--- src/rtl/vend_pkg.sv ---
// Shared types, default widths and helpers for the vending payment controller.
// Latency: n/a (declarations only).
// Backpressure: n/a.
package vend_pkg;

    typedef enum logic [1:0] {
        ST_IDLE     = 2'd0,
        ST_COLLECT  = 2'd1,
        ST_DISPENSE = 2'd2,
        ST_RETURN   = 2'd3
    } state_e;

    localparam int DEF_N_ITEMS  = 4;
    localparam int DEF_PRICE_W  = 4;
    localparam int DEF_CREDIT_W = 6;
    localparam int DEF_STOCK_W  = 4;
    localparam int DEF_TIMEOUT  = 200;

    // a + b clamped to max_val; callers zero-extend narrower operands to 32 bits
    function automatic logic [31:0] sat_add(input logic [31:0] a,
                                            input logic [31:0] b,
                                            input logic [31:0] max_val);
        logic [32:0] sum;
        sum = {1'b0, a} + {1'b0, b};
        if (sum > {1'b0, max_val}) begin
            return max_val;
        end
        return sum[31:0];
    endfunction

endpackage

--- src/rtl/vend_stock_bank.sv ---
// Per-item stock counters with restock (saturating), dispense decrement and a read port.
// Latency: updates visible the cycle after the strobe; read port is combinational off the registers.
// Backpressure: none; every strobe is applied, out-of-range restock indices match no slot.
module vend_stock_bank
    import vend_pkg::*;
#(
    parameter int N_ITEMS = DEF_N_ITEMS,
    parameter int STOCK_W = DEF_STOCK_W,
    parameter int IDX_W   = (N_ITEMS > 1) ? $clog2(N_ITEMS) : 1
) (
    input  logic               clk,
    input  logic               rst_n,
    input  logic               restock_valid,
    input  logic [IDX_W-1:0]   restock_idx,
    input  logic [STOCK_W-1:0] restock_cnt,
    input  logic               dec_valid,
    input  logic [IDX_W-1:0]   dec_idx,
    input  logic [IDX_W-1:0]   rd_idx,
    output logic [STOCK_W-1:0] rd_cnt
);

    localparam logic [31:0] STOCK_MAX = 32'((1 << STOCK_W) - 1);

    logic [STOCK_W-1:0] cnt_q [N_ITEMS];
    logic [STOCK_W-1:0] cnt_d [N_ITEMS];

    // Net update per slot: take the dispensed unit first, then add the restock with saturation,
    // so a coincident decrement and restock land on old - 1 + cnt clamped to STOCK_MAX.
    always_comb begin
        for (int i = 0; i < N_ITEMS; i++) begin
            cnt_d[i] = cnt_q[i];
            if (dec_valid && (dec_idx == IDX_W'(i)) && (cnt_q[i] != '0)) begin
                cnt_d[i] = cnt_q[i] - STOCK_W'(1);
            end
            if (restock_valid && (restock_idx == IDX_W'(i))) begin
                cnt_d[i] = STOCK_W'(sat_add(32'(cnt_d[i]), 32'(restock_cnt), STOCK_MAX));
            end
        end
    end

    // Counter registers, all slots empty out of reset
    always_ff @(posedge clk or negedge rst_n) begin
        if (!rst_n) begin
            for (int i = 0; i < N_ITEMS; i++) begin
                cnt_q[i] <= '0;
            end
        end else begin
            for (int i = 0; i < N_ITEMS; i++) begin
                cnt_q[i] <= cnt_d[i];
            end
        end
    end

    assign rd_cnt = (32'(rd_idx) < 32'(N_ITEMS)) ? cnt_q[rd_idx] : '0;

endmodule

--- src/rtl/vend_payment_ctrl.sv ---
// Multi-item vending payment controller: selection, coin collection, timeout/cancel refund, dispense, change.
// Latency: paying coin -> dispense_valid 2 cycles later -> change_valid 1 cycle after that; all outputs registered.
// Backpressure: none; coins that cannot be taken are bounced with coin_reject, selections while busy are dropped.
module vend_payment_ctrl
    import vend_pkg::*;
#(
    parameter int  N_ITEMS  = DEF_N_ITEMS,
    parameter int  PRICE_W  = DEF_PRICE_W,
    parameter int  CREDIT_W = DEF_CREDIT_W,
    parameter int  STOCK_W  = DEF_STOCK_W,
    parameter int  TIMEOUT  = DEF_TIMEOUT,
    localparam int IDX_W    = (N_ITEMS > 1) ? $clog2(N_ITEMS) : 1
) (
    input  logic                clk,
    input  logic                rst_n,
    input  logic                sel_valid,
    input  logic [IDX_W-1:0]    sel_idx,
    input  logic [PRICE_W-1:0]  price,
    input  logic                coin_valid,
    input  logic [PRICE_W-1:0]  coin_value,
    input  logic                cancel,
    input  logic                restock_valid,
    input  logic [IDX_W-1:0]    restock_idx,
    input  logic [STOCK_W-1:0]  restock_cnt,
    output logic                busy,
    output logic                dispense_valid,
    output logic [IDX_W-1:0]    dispense_idx,
    output logic                change_valid,
    output logic [CREDIT_W-1:0] change_value,
    output logic                coin_reject,
    output logic                sold_out,
    output logic [CREDIT_W-1:0] credit
);

    localparam int               TMR_W    = $clog2(TIMEOUT + 1);
    // Timer hits TIMEOUT-1 on the same edge that moves to RETURN, so compare against one less.
    localparam logic [TMR_W-1:0] TMR_LAST = TMR_W'(TIMEOUT - 2);

    state_e              state;
    logic [IDX_W-1:0]    idx_q;
    logic [PRICE_W-1:0]  price_q;
    logic [TMR_W-1:0]    timer;
    logic [CREDIT_W-1:0] amount;
    logic [STOCK_W-1:0]  sel_stock;
    logic [CREDIT_W:0]   coin_sum;
    logic                sel_ok;
    logic                paid;

    assign coin_sum = {1'b0, credit} + (CREDIT_W + 1)'(coin_value);
    assign sel_ok   = sel_valid && (32'(sel_idx) < 32'(N_ITEMS));
    assign paid     = credit >= CREDIT_W'(price_q);

    vend_stock_bank #(
        .N_ITEMS (N_ITEMS),
        .STOCK_W (STOCK_W),
        .IDX_W   (IDX_W)
    ) u_stock (
        .clk           (clk),
        .rst_n         (rst_n),
        .restock_valid (restock_valid),
        .restock_idx   (restock_idx),
        .restock_cnt   (restock_cnt),
        .dec_valid     (state == ST_DISPENSE),
        .dec_idx       (idx_q),
        .rd_idx        (sel_idx),
        .rd_cnt        (sel_stock)
    );

    // Transaction FSM with credit, timer and registered output pulses
    always_ff @(posedge clk or negedge rst_n) begin
        if (!rst_n) begin
            state          <= ST_IDLE;
            idx_q          <= '0;
            price_q        <= '0;
            timer          <= '0;
            amount         <= '0;
            busy           <= 1'b0;
            dispense_valid <= 1'b0;
            dispense_idx   <= '0;
            change_valid   <= 1'b0;
            change_value   <= '0;
            coin_reject    <= 1'b0;
            sold_out       <= 1'b0;
            credit         <= '0;
        end else begin
            dispense_valid <= 1'b0;
            change_valid   <= 1'b0;
            coin_reject    <= 1'b0;
            sold_out       <= 1'b0;
            case (state)
                ST_IDLE: begin
                    coin_reject <= coin_valid;
                    if (sel_ok) begin
                        if (sel_stock == '0) begin
                            sold_out <= 1'b1;
                        end else begin
                            idx_q   <= sel_idx;
                            price_q <= price;
                            credit  <= '0;
                            timer   <= '0;
                            busy    <= 1'b1;
                            state   <= ST_COLLECT;
                        end
                    end
                end
                ST_COLLECT: begin
                    // Once paid the sale is committed: cancel is moot and further coins bounce.
                    if (paid) begin
                        coin_reject <= coin_valid;
                        state       <= ST_DISPENSE;
                    end else if (cancel) begin
                        coin_reject <= coin_valid;
                        amount      <= credit;
                        state       <= ST_RETURN;
                    end else if (coin_valid && !coin_sum[CREDIT_W]) begin
                        credit <= coin_sum[CREDIT_W-1:0];
                        timer  <= '0;
                    end else begin
                        coin_reject <= coin_valid;
                        if (timer == TMR_LAST) begin
                            amount <= credit;
                            state  <= ST_RETURN;
                        end else begin
                            timer <= timer + TMR_W'(1);
                        end
                    end
                end
                ST_DISPENSE: begin
                    coin_reject    <= coin_valid;
                    dispense_valid <= 1'b1;
                    dispense_idx   <= idx_q;
                    amount         <= credit - CREDIT_W'(price_q);
                    if (credit != CREDIT_W'(price_q)) begin
                        state <= ST_RETURN;
                    end else begin
                        credit <= '0;
                        busy   <= 1'b0;
                        state  <= ST_IDLE;
                    end
                end
                ST_RETURN: begin
                    coin_reject  <= coin_valid;
                    change_valid <= 1'b1;
                    change_value <= amount;
                    credit       <= '0;
                    busy         <= 1'b0;
                    state        <= ST_IDLE;
                end
            endcase
        end
    end

endmodule

--- config.mk ---
export PLATFORM = ihp-sg13g2
export DESIGN_NAME = vend_payment_ctrl
export DESIGN_NICKNAME = d
export VERILOG_FILES = /design/src/rtl/vend_pkg.sv /design/src/rtl/vend_stock_bank.sv /design/src/rtl/vend_payment_ctrl.sv
export SDC_FILE = /design/constraint.sdc
export NUM_CORES = 1
export LEC_CHECK = 0
export CAP_MARGIN = 10
export CORE_UTILIZATION = 55
export DETAILED_ROUTE_END_ITERATION = 7
export DONT_BUFFER_PORTS = 1
export PLACE_DENSITY_LB_ADDON = 0.1
export SLEW_MARGIN = 10
export SYNTH_ARGS = -nofsm -noshare
export SYNTH_HDL_FRONTEND = slang
export SYNTH_HIERARCHICAL = 1
export SYNTH_SLANG_ARGS = --single-unit
--- constraint.sdc ---
create_clock -name clk -period 2.3 [get_ports clk]
set_clock_uncertainty 0.05 [all_clocks]
set_input_delay 0.115 -clock clk [delete_from_list [all_inputs] [get_ports clk]]
set_output_delay 0.115 -clock clk [all_outputs]
set_load 0.02 [all_outputs]
# Yosys cells after proc, flatten, opt, wreduce, memory -nomap -nowiden
# Cells that the tools add are included.
# word_totals
word_cells	157
reg_bits	57
# classes
n_bitwise	2
muxes	67
n_eq_ne	22
magnitude_cmp	6
n_addsub	11
n_reduce_logical	32
# op_table
cell	n
2-to-1 mux 4 bit	18
2-to-1 mux 6 bit	10
2-to-1 mux 8 bit	6
case mux 6 bit (4 select lines)	1
adder 4 x 4 -> 5 bit	4
greater-than comparator 5 x 4 -> 1 bit, second input constant	4
2-to-1 mux 1 bit	19
case mux 8 bit (2 select lines)	1
nonzero test 4 bit	4
subtractor 4 x 1 -> 4 bit, second input constant	4
2-to-1 mux 2 bit	7
logical AND 1 bit	13
== test 2 bit, second input constant	6
!= test 2 bit, second input constant	6
case mux 6 bit (2 select lines)	1
AND reduction 4 bit	3
AND reduction 6 bit	2
!= test 3 bit, second input constant	3
adder 8 x 1 -> 8 bit, second input constant	1
binary-select mux 4 bit (select 2 bit)	1
== test 8 bit, second input constant	1
!= test 4 bit, second input constant	2
case mux 2 bit (4 select lines)	1
adder 6 x 4 -> 7 bit	1
other kinds (16)	21

# Depth between registers and ports, before layout
# Gate-level depths: netlist of the first run.
# logic_depth
word_depth	10
mapped_depth	12
depth_no_buf	9

# Cells and area by module
# The synthesis of the first run kept the hierarchy.
# by_module_without_submodules
mod	n_inst	cells_per_inst	area_per_inst_um2
vend_payment_ctrl	1	256	4116.8
vend_stock_bank	1	303	3633.7

# Worst setup path after synthesis of the first run
# Ideal clock, no wire load.
# synth_timing
path_kind	register to register
from	register state[0]
to	register u_stock/cnt_q[2] (netlist name)
period_less_slack_ns	1.907
required_time_ns	2.111
path_stages_with_launch	11
setup_time_ns	0.139
arrival_time_ns	1.718
slack_ns	0.393
path_cell_list	dfrbpq_1 -> nand2b_1 -> inv_1 -> buf_2 -> nand3_1 -> a21o_1 -> a221oi_1 -> and2_2 -> mux2_1 -> a21o_1 -> a221oi_1
# synth_rtl
element	line	rtl
from (decl)	vend_payment_ctrl.sv:39	state_e state;
from (signal assigned)	vend_payment_ctrl.sv:72	state <= ST_IDLE;
from (signal assigned)	vend_payment_ctrl.sv:102	state <= ST_COLLECT;
from (signal assigned)	vend_payment_ctrl.sv:110	state <= ST_DISPENSE;
to (signal, indexed assignment)	vend_stock_bank.sv:49	cnt_q[i] <= cnt_d[i];
to (decl)	vend_stock_bank.sv:24	logic [STOCK_W-1:0] cnt_q [N_ITEMS];

==> results of run 1 <==
==> Yosys cell counts, types with 7 or more instances <==
cell	number	area, µm²
nor2b_1	16	145.2
and3_1	12	152.4
a22oi_1	18	195.3
a221oi_1	17	246.8
dfrbpq_1	57	2792
mux2_1	16	290.3
nand3_1	48	435.5
or2_1	15	136.1
o21ai_1	49	444.5
nand2_1	50	362.9
xnor2_1	7	101.6
nor2_1	39	283.0
a21oi_1	27	244.9
nand2b_1	31	281.2
and2_1	22	199.6
nor4_1	12	130.6
nand4_1	9	97.98
a21o_1	12	152.4
inv_1	28	152.4
buf_2	7	63.50
nor3_1	15	136.1
buf_1	19	137.9
==> per-layer routing <==
layer / global-route usage [%] / wire [µm] / up-vias
Metal1: - / - / 2146
Metal2: 25.19 / 8669 / 2020
Metal3: 13.42 / 6861 / 166
Metal4: 0.01938 / 876 / 2
Metal5: 0 / 1 / -
==> worst max path at each step <==
stage	startpoint	to	slack (ps)	depth (start not counted)
final	state[1]	u_stock/cnt_q[7]	200	11
after global routing	state[1]	u_stock/cnt_q[7]	70	11
after CTS	state[0]	u_stock/cnt_q[7]	120	10
after detailed placement	state[0]	u_stock/cnt_q[2]	340	10
after global placement	state[0]	u_stock/cnt_q[2]	400	10
after floorplan	state[0]	u_stock/cnt_q[2]	390	10
==> repair_timing <==
action | CTS | global route
setup endpoints to repair | 0 | 1
endpoints found under the hold margin | 85 | 0
setup buffers | 0 | 2
hold buffers | 22 | 0
==> cells by family (layout without fill, tap and decap cells) <==
family	count (synthesis)	in the layout
AOI/OAI and AO/OA	126	126
xor gates and xnor gates	12	12
buffers and inverters	57	109
DFF	57	57
muxes	20	20
and+or+nand+nor	287	287
==> stage by stage <==
step	cell area, µm²	util [%]	hold WS (ps)
6_report	8548	61.78	5.764
5_1_grt	8548	61.78	5.893
3_5_place_dp	7671	55.44	173.7
2_1_floorplan	7751	-	155.5
4_1_cts	8461	61.15	0.9052
3_3_place_gp	7671	55.44	176.7
==> flip-flops by register name, summed over array words and instances (netlist names) <==
| signal | flops |
|---|---|
| amount | 6 |
| busy | 1 |
| change_valid | 1 |
| change_value | 6 |
| coin_reject | 1 |
| credit | 6 |
| dispense_idx | 2 |
| dispense_valid | 1 |
| idx_q | 2 |
| price_q | 4 |
| sold_out | 1 |
| state | 2 |
| timer | 8 |
| u_stock/cnt_q | 16 |
==> layout make-up <==
| type | instances | area (µm²) | area share, % |
|---|---|---|---|
| Clock buffer | 17 | 391.9 | 4.585 |
| Clock inverter | 7 | 38.10 | 0.4458 |
| Inverter | 28 | 152.4 | 1.783 |
| Multi-Input combinational cell | 445 | 4552 | 53.26 |
| Sequential cell | 57 | 2792 | 32.67 |
| Timing Repair Buffer | 57 | 620.5 | 7.260 |
==> worst max-delay path: stages (launching register included) <==
cell	delay, ps
dfrbpq_1	240
nand2b_1	190
inv_1	190
nand3b_1	130
buf_4	120
or2_1	130
o21ai_1	150
nor2_1	130
o21ai_1	110
a21oi_1	80
o21ai_1	80
dlygate4sd3_1	380
==> where the power goes <==
group	internal [W]	switching (W)	total (W)
combinational	0.000619	0.000774	0.00139
sequential	0.00179	0.000281	0.00207
clock	0.000532	0.000306	0.000838
==> out/metrics.cfg, run 1 <==
[status]
status=finished with violations
violations=fanout limit

[placement]
place_congestion=0.4779
dp_slack_ps=339.5
place_inst=554
portBuffers=0
dp_hpwl_mm=11.21

[critical_path]
r2r-start=state[1]
end_kind=flip-flop
critPathKind=flip-flop to flip-flop
cp_max_fo=8
cp-start-kind=flip-flop
r2r_end=u_stock/cnt_q[7]
cp.required_ps=2470
ff2ff_path_depth=11
crit_arrival_ps=2260
reg2reg_slack_ps=200

[power]
finalPower_w=0.004304
p_per_area_nw_per_um2=503.5
vdd_drop_max_v=0.008851
p_leak_nw=374.3

[routing]
dr.pass1.iters=4
num_vias=4334
drc=0
first_iter_violations=384
routed_wl_mm=16.41
viasPerCell=7.093
routedWlPerCell_um=26.86
postRouteAntennaNets=0

[clock_tree]
cts_tree=built
clk_latency_ps=330
numClockSinks=57
cts_root_buf=buf_4
path_clk_slew_ps=30
cts_inserted_buffers=17
cts.repair.resized=0
cts_max_level=4
clock_path_buffers=2

[flow_run]
drv_cap=0

[timing]
finalMaxSlewViolations=0
finalSetupViolCount=0
drv_fanout=1
rsz0062_at_grt=false
min_period_ps=2095
tightest_slew_ps=495.2
fmax_mhz=477.3
period_share_pct=91.09
relSlewSlack_pct=80.25
fin_ws_ps=204.9
final-hold-violation-count=0
fin_tns_setup_ps=0

[global_route]
grt_use_total_pct=9.301
grt_pass1_vias=4062
grt_max_degree=58
grt_antenna_before_repair=0
overflow=0
grt_pass1_wl_mm=25.45

[hold_path]
min_delay_worst_endpoint=u_stock/cnt_q[13]
min_from=restock_cnt[1]
hold_class=input pin to flip-flop
hold_path_depth=3

[final_layout]
final_common_cell=dfrbpq_1
nFillCells=749
mostFrequentLayoutCells=57 x dfrbpq_1, 50 x nand2_1, 49 x o21ai_1, 48 x nand3_1, 39 x nor2_1
final_cells=611
antenna_cells=0
area_delta_synth_final_pct=10.28
final_nets=628
drive_gt1_share_pct=4.583

[logic_synthesis]
ys_seq_area_share_pct=36.03
synth_area_um2=7751
ys_warn_count=4
synth_xor_area_share_pct=2.247
avgSynthCellArea_um2=13.87
yosys.area_share.simple_pct=33.64
synth_nets=581
synth_cells=559
ys.flop_type=dfrbpq_1
synth_comb_area_leader=simple AND/OR/NAND/NOR gates
synth_compound_area_share_pct=17.13
synth_cell_types=37
ys_seq_elements=57
muxShareOfSynthArea_pct=5.712

[floorplan]
num_rows=31
die_y_um=153.7
start_util_pct=56.02
taps=0
num_io_pins=41
core-area_um2=13840
die_area_um2=23630
die_w_um=153.7

(Power assumes the default switching activity.)
==> inputs of run 2 (changes only) <==
--- a/constraint.sdc
+++ b/constraint.sdc
@@ -4,2 +4,2 @@
 set_output_delay 0.115 -clock clk [all_outputs]
-set_load 0.02 [all_outputs]
+set_load 0.05 [all_outputs]
==> out/metrics.cfg, run 2 (synthesis results as in run 1) <==
[final_layout]
final_cell_area_um2=8591  ; +0.51%
final_nets=631  ; +0.48%
largest_reg_flops=16  ; unchanged
antenna_cells=0  ; unchanged
final_common_cell=dfrbpq_1
drive_gt1_share_pct=4.560  ; -0.022 points
mostFrequentLayoutCells=57 x dfrbpq_1, 50 x nand2_1, 49 x o21ai_1, 48 x nand3_1, 39 x nor2_1
top_regs=u_stock/cnt_q: 16 flops, timer: 8 flops
area_delta_synth_final_pct=10.84
top_register=u_stock/cnt_q
nFillCells=716  ; -4.4%

[timing]
tightest_slew_ps=392.8  ; -102.5 ps
fin_tns_setup_ps=0  ; unchanged
finalSetupViolCount=0  ; unchanged
drv_fanout=1  ; unchanged
finalMaxSlewViolations=0  ; unchanged
relSlewSlack_pct=84.34  ; +4.1 points
period_share_pct=91.77  ; +0.68 points
fmax_mhz=473.8  ; -0.74%
final-hold-violation-count=0  ; unchanged
rsz0062_at_grt=false
min_period_ps=2111  ; +15.57 ps

[global_route]
grt_pass1_vias=4020  ; -1.0%
grt_antenna_before_repair=0  ; unchanged
grt_use_total_pct=9.200  ; -0.10 points
grt_max_degree=58  ; unchanged
grt_pass1_wl_mm=25.23  ; -0.88%
overflow=0  ; unchanged

[placement]
dp_hpwl_mm=11.16  ; -0.37%
portBuffers=0  ; unchanged
place_area_um2=7679  ; about the same
place_congestion=0.4808  ; +0.61%

[routing]
first_iter_violations=310  ; -19%
routedWlPerCell_um=26.77  ; -0.34%
wl_metal2_mm=8.501  ; -1.9%
routed-wl-metal3_mm=6.963  ; +1.5%
dr.pass1.iters=6  ; +2
routed_wl_mm=16.43  ; +0.15%
postRouteAntennaNets=0  ; unchanged
drc=0  ; unchanged
wl_metal4_um=970  ; +11%
viasPerCell=7.054  ; -0.56%
num_vias=4331  ; -0.069%

[power]
vdd_drop_max_v=0.01007  ; +14%
p_per_area_nw_per_um2=516.3  ; +2.5%
p_int_w=0.002949  ; +0.21%
seq_power_share_pct=49.3  ; +1.1 points
clkPwrFrac_pct=18.8  ; -0.7 points
p_sw_share_pct=33.51  ; +1.9 points
power_frac_comb_pct=31.8  ; -0.6 points
p_leak_nw=380.1  ; +1.6%
p_sw_w=0.001486  ; +9.2%

[status]
violations=fanout limit
status=finished with violations

[critical_path]
cp.required_ps=2460  ; about the same
ff2ff_path_depth=10  ; -1
cp-start-kind=flip-flop
critical_path_depth=10  ; -1
cpMostUsedCell=o21ai_1
crit_arrival_ps=2270  ; about the same
crit_slowest_cell=dlygate4sd3_1
cpLargestDelayFamily=buffers and inverters
path_buf_inv=3  ; unchanged
crit_chain=nand2b_1, inv_1, nand3b_1, buf_2, or4_1, and2_1, o21ai_1, a21oi_1, o21ai_1, dlygate4sd3_1
slowest_delay_ps=380  ; about the same
end_kind=flip-flop
critPathKind=flip-flop to flip-flop
cp_max_fo=7  ; -1

[floorplan]
num_rows=31  ; unchanged
taps=0  ; unchanged
num_io_pins=41  ; unchanged
start_util_pct=56.02  ; unchanged
die_w_um=153.7  ; unchanged
die_y_um=153.7  ; unchanged
die_area_um2=23630  ; unchanged
core-area_um2=13840  ; unchanged

[clock_tree]
cts_inserted_buffers=17  ; unchanged
cts.repair.resized=0  ; unchanged
clock_path_buffers=2  ; unchanged
numClockSinks=57  ; unchanged
cts_max_level=4  ; unchanged
clk_latency_ps=330  ; about the same
cts_root_buf=buf_4
cts_tree=built
path_clk_slew_ps=30  ; about the same

[hold_path]
hold_class=input pin to flip-flop
hold_path_depth=3  ; unchanged

[flow_run]
drv_cap=0  ; unchanged

run 2: cell count changes in the layout (fill, tap and decap cells not counted):
cell / delta
dlygate4sd3_1: +3
buf_4: -1
buf_2: +1
run 2: layout make-up:
| class | instances | area (µm²) | share of cell area, % |
|---|---|---|---|
| clock inverters | 7 | 38.10 | 0.4435 |
| repair buffers | 60 | 664.1 | 7.730 |
| clock buffers | 17 | 391.9 | 4.562 |
| flip-flops and latches | 57 | 2792 | 32.50 |
| inverters | 28 | 152.4 | 1.774 |
| multi-input cells | 445 | 4552 | 52.99 |
run 2: worst paths after layout:
| check | startpoint | to | slack [ps] |
|---|---|---|---|
| worst max-delay path | state[0] | u_stock/cnt_q[7] | 190 |
| worst min-delay path | restock_cnt[1] | u_stock/cnt_q[9] | 5 |
| worst max register to register | state[0] | u_stock/cnt_q[7] | 190 |
| worst min register to register | amount[2] | change_value[2] | 250 |
| max in group asynchronous | rst_n | u_stock/cnt_q[9] | 1120 |
| min in group asynchronous | rst_n | u_stock/cnt_q[5] | 510 |
run 2: power by group through the flow:
stage / combinational (W) / clock, W / sequential [W]
6_report: 0.00141 / 0.000836 / 0.00219
2_1_floorplan: 0.00110 / 0 / 0.00213
5_1_grt: 0.00156 / 0.000906 / 0.00223
3_5_place_dp: 0.00132 / 0 / 0.00220
3_3_place_gp: 0.00130 / 0 / 0.00220
4_1_cts: 0.00138 / 0.000849 / 0.00220
run 2: metal layers:
layer   vias to the layer above  GRT usage (%)  part of all wire, %
Metal5                        -              0                    0
Metal4                        0         0.5619                  5.9
Metal3                      185          13.51                   42
Metal2                     2002          24.07                   52
Metal1                     2144              -                    -
run 2: repair_timing:
action	CTS	global route
hold endpoints to repair	86	2
setup buffers	0	1
setup endpoints to repair	0	1
hold buffers	23	2
run 2: worst register-to-register path, stage delays in order (launching register included):
cell           delay, ps
dfrbpq_1             220
nand2b_1             210
inv_1                190
nand3b_1             190
buf_2                150
or4_1                180
and2_1               120
o21ai_1              120
a21oi_1               90
o21ai_1               90
dlygate4sd3_1        380
run 2: metrics by stage:
step	cells	setup WS, ps	hold WS [ps]	total power, W	util [%]
6_report	614	189.4	5.207	0.004435	62.09
3_5_place_dp	555	360.6	179.9	0.003523	55.49
4_1_cts	602	144.9	0.1223	0.004427	61.32
2_1_floorplan	559	392.7	155.5	0.003236	-
3_3_place_gp	555	397.8	175.3	0.003494	55.49
5_1_grt	614	58.40	0.4027	0.004693	62.09
==> inputs of run 3 (changes only) <==
Settings changed: PLACE_DENSITY_LB_ADDON 0.1 to 0.12, RECOVER_POWER from default to 25.
==> out/metrics.cfg, run 3 (synthesis results as in run 1) <==
[status]
status=finished with violations
violations=fanout limit

[routing]
routedWlPerCell_um=26.16  ; -2.3%
viasPerCell=6.834  ; -3.1%
postRouteAntennaNets=0  ; unchanged
drc=0  ; unchanged
num_vias=4237  ; -2.2%
first_iter_violations=366  ; +18%
dr.pass1.iters=4  ; -2
routed_wl_mm=16.22  ; -1.3%

[clock_tree]
cts_inserted_buffers=17  ; unchanged
clock_path_buffers=2  ; unchanged
path_clk_slew_ps=30  ; about the same
numClockSinks=57  ; unchanged
cts_root_buf=buf_4
cts_max_level=4  ; unchanged
clk_latency_ps=330  ; about the same
cts_tree=built

[critical_path]
slowest_delay_ps=400  ; +20 ps
crit_arrival_ps=2370  ; +100 ps
ff2ff_path_depth=10  ; unchanged
critPathKind=flip-flop to flip-flop
end_kind=flip-flop
cp_max_fo=7  ; unchanged
cpLargestDelayFamily=compound AO/OA/AOI/OAI gates
cp-startpoint=state[0]
r2r-start=state[0]
r2r_end=u_stock/cnt_q[2]
reg2reg_slack_ps=90  ; -100 ps
critical_path_depth=10  ; unchanged
crit_chain=nand2b_2, inv_2, nand3_1, a21o_1, a221oi_1, and2_2, mux2_1, a21o_1, a221oi_1, dlygate4sd3_1
path_buf_inv=2  ; -1
endpoint=u_stock/cnt_q[2]
cp-start-kind=flip-flop
crit_slowest_cell=dlygate4sd3_1
cp.required_ps=2470  ; about the same

[timing]
relSlewSlack_pct=85.12  ; +0.78 points
final-hold-violation-count=0  ; unchanged
tightest_slew_ps=373.2  ; -19.60 ps
finalSetupViolCount=0  ; unchanged
drv_fanout=1  ; unchanged
finalMaxSlewViolations=0  ; unchanged
period_share_pct=95.93  ; +4.2 points
fmax_mhz=453.3  ; -4.3%
min_period_ps=2206  ; +95.65 ps

[final_layout]
final_nets=637  ; +0.95%
mostFrequentLayoutCells=57 x dfrbpq_1, 50 x nand2_1, 49 x o21ai_1, 48 x nand3_1, 39 x nor2_1
final_cells=620  ; +0.98%
top_regs=u_stock/cnt_q: 16 flops, timer: 8 flops
final_cell_area_um2=8662  ; +0.82%
drive_gt1_share_pct=5.000  ; +0.44 points
antenna_cells=0  ; unchanged
largest_reg_flops=16  ; unchanged
final_common_cell=dfrbpq_1
top_register=u_stock/cnt_q
area_delta_synth_final_pct=11.75

[power]
p_per_area_nw_per_um2=513.7  ; -0.49%
finalPower_w=0.004450  ; +0.33%
p_leak_nw=374.1  ; -1.6%
vdd_drop_max_v=0.005141  ; -49%

[floorplan]
die_y_um=153.7  ; unchanged
die_w_um=153.7  ; unchanged
num_io_pins=41  ; unchanged
taps=0  ; unchanged
start_util_pct=56.02  ; unchanged
core-area_um2=13840  ; unchanged
die_area_um2=23630  ; unchanged
num_rows=31  ; unchanged

[hold_path]
hold_class=input pin to flip-flop

[global_route]
overflow=0  ; unchanged
grt_use_total_pct=9.381  ; +0.18 points
grt_pass1_vias=3988  ; -0.80%
grt_antenna_before_repair=0  ; unchanged
grt_pass1_wl_mm=25.56  ; +1.3%
grt_max_degree=58  ; unchanged

[flow_run]
drv_cap=0  ; unchanged

[placement]
place_inst=557  ; +0.36%
dp_hpwl_mm=11.12  ; -0.39%
place_congestion=0.5015  ; +4.3%
portBuffers=0  ; unchanged
place_area_um2=7695  ; +0.21%

## run 3: worst min-delay path by stage
stage / from / cells after the start / to
finish: restock_cnt[3] / 3 / u_stock/cnt_q[8]
global route: restock_cnt[3] / 4 / u_stock/cnt_q[1]
CTS: restock_cnt[2] / 4 / u_stock/cnt_q[6]
detailed placement: coin_value[0] / 2 / credit[0]
global placement: rst_n / 0 / u_stock/cnt_q[3]
floorplan: rst_n / 0 / amount[0]
## run 3: metrics by stage
step	TNS [ps]	setup WS, ps	util [%]	hold slack, ps
detailed placement	0	313.8	55.61	184.5
global placement	0	383.7	55.61	187.4
CTS	0	20.78	61.79	3.275
finish	0	93.72	62.60	16.53
global route	-18.15	-13.60	62.60	10.02
floorplan	0	392.7	-	155.5
## run 3: timing repair
action                                  4_1_cts  5_1_grt
resized for setup                             0        3
hold buffers                                 26        1
endpoints found under the hold margin        87        1
endpoints found under the setup margin        0        3
setup buffers                                 0        3
## run 3: worst reg2reg max path, stage delays in order (launching register included)
cell and delay (ps):
dfrbpq_1 230, nand2b_2 200, inv_2 90, nand3_1 140, a21o_1 160, a221oi_1 230, and2_2 190, mux2_1 160
a21o_1 120, a221oi_1 120, dlygate4sd3_1 400
## run 3: power breakdown
group / switching, W / total, W / internal [W]
logic: 0.000786 / 0.00143 / 0.000648
registers: 0.000383 / 0.00218 / 0.00179
clock network: 0.000309 / 0.000841 / 0.000532
## run 3: area by class of cell
cell class / instances / area [µm²]
fill: 730 / 5175
multi-input combinational: 445 / 4558
sequential: 57 / 2792
timing repair buffer: 66 / 727.6
clock buffer: 17 / 391.9
inverter: 28 / 154.2
clock inverter: 7 / 38.10
## run 3: routing by layer
| layer | GRT usage [%] | routed length [µm] | share of wire [%] | vias up |
|---|---|---|---|---|
| Metal1 | - | - | - | 2167 |
| Metal2 | 25.03 | 8240 | 51 | 1902 |
| Metal3 | 13.44 | 6785 | 42 | 168 |
| Metal4 | 0.5232 | 1194 | 7.4 | 0 |
| Metal5 | 0 | 0 | 0 | - |
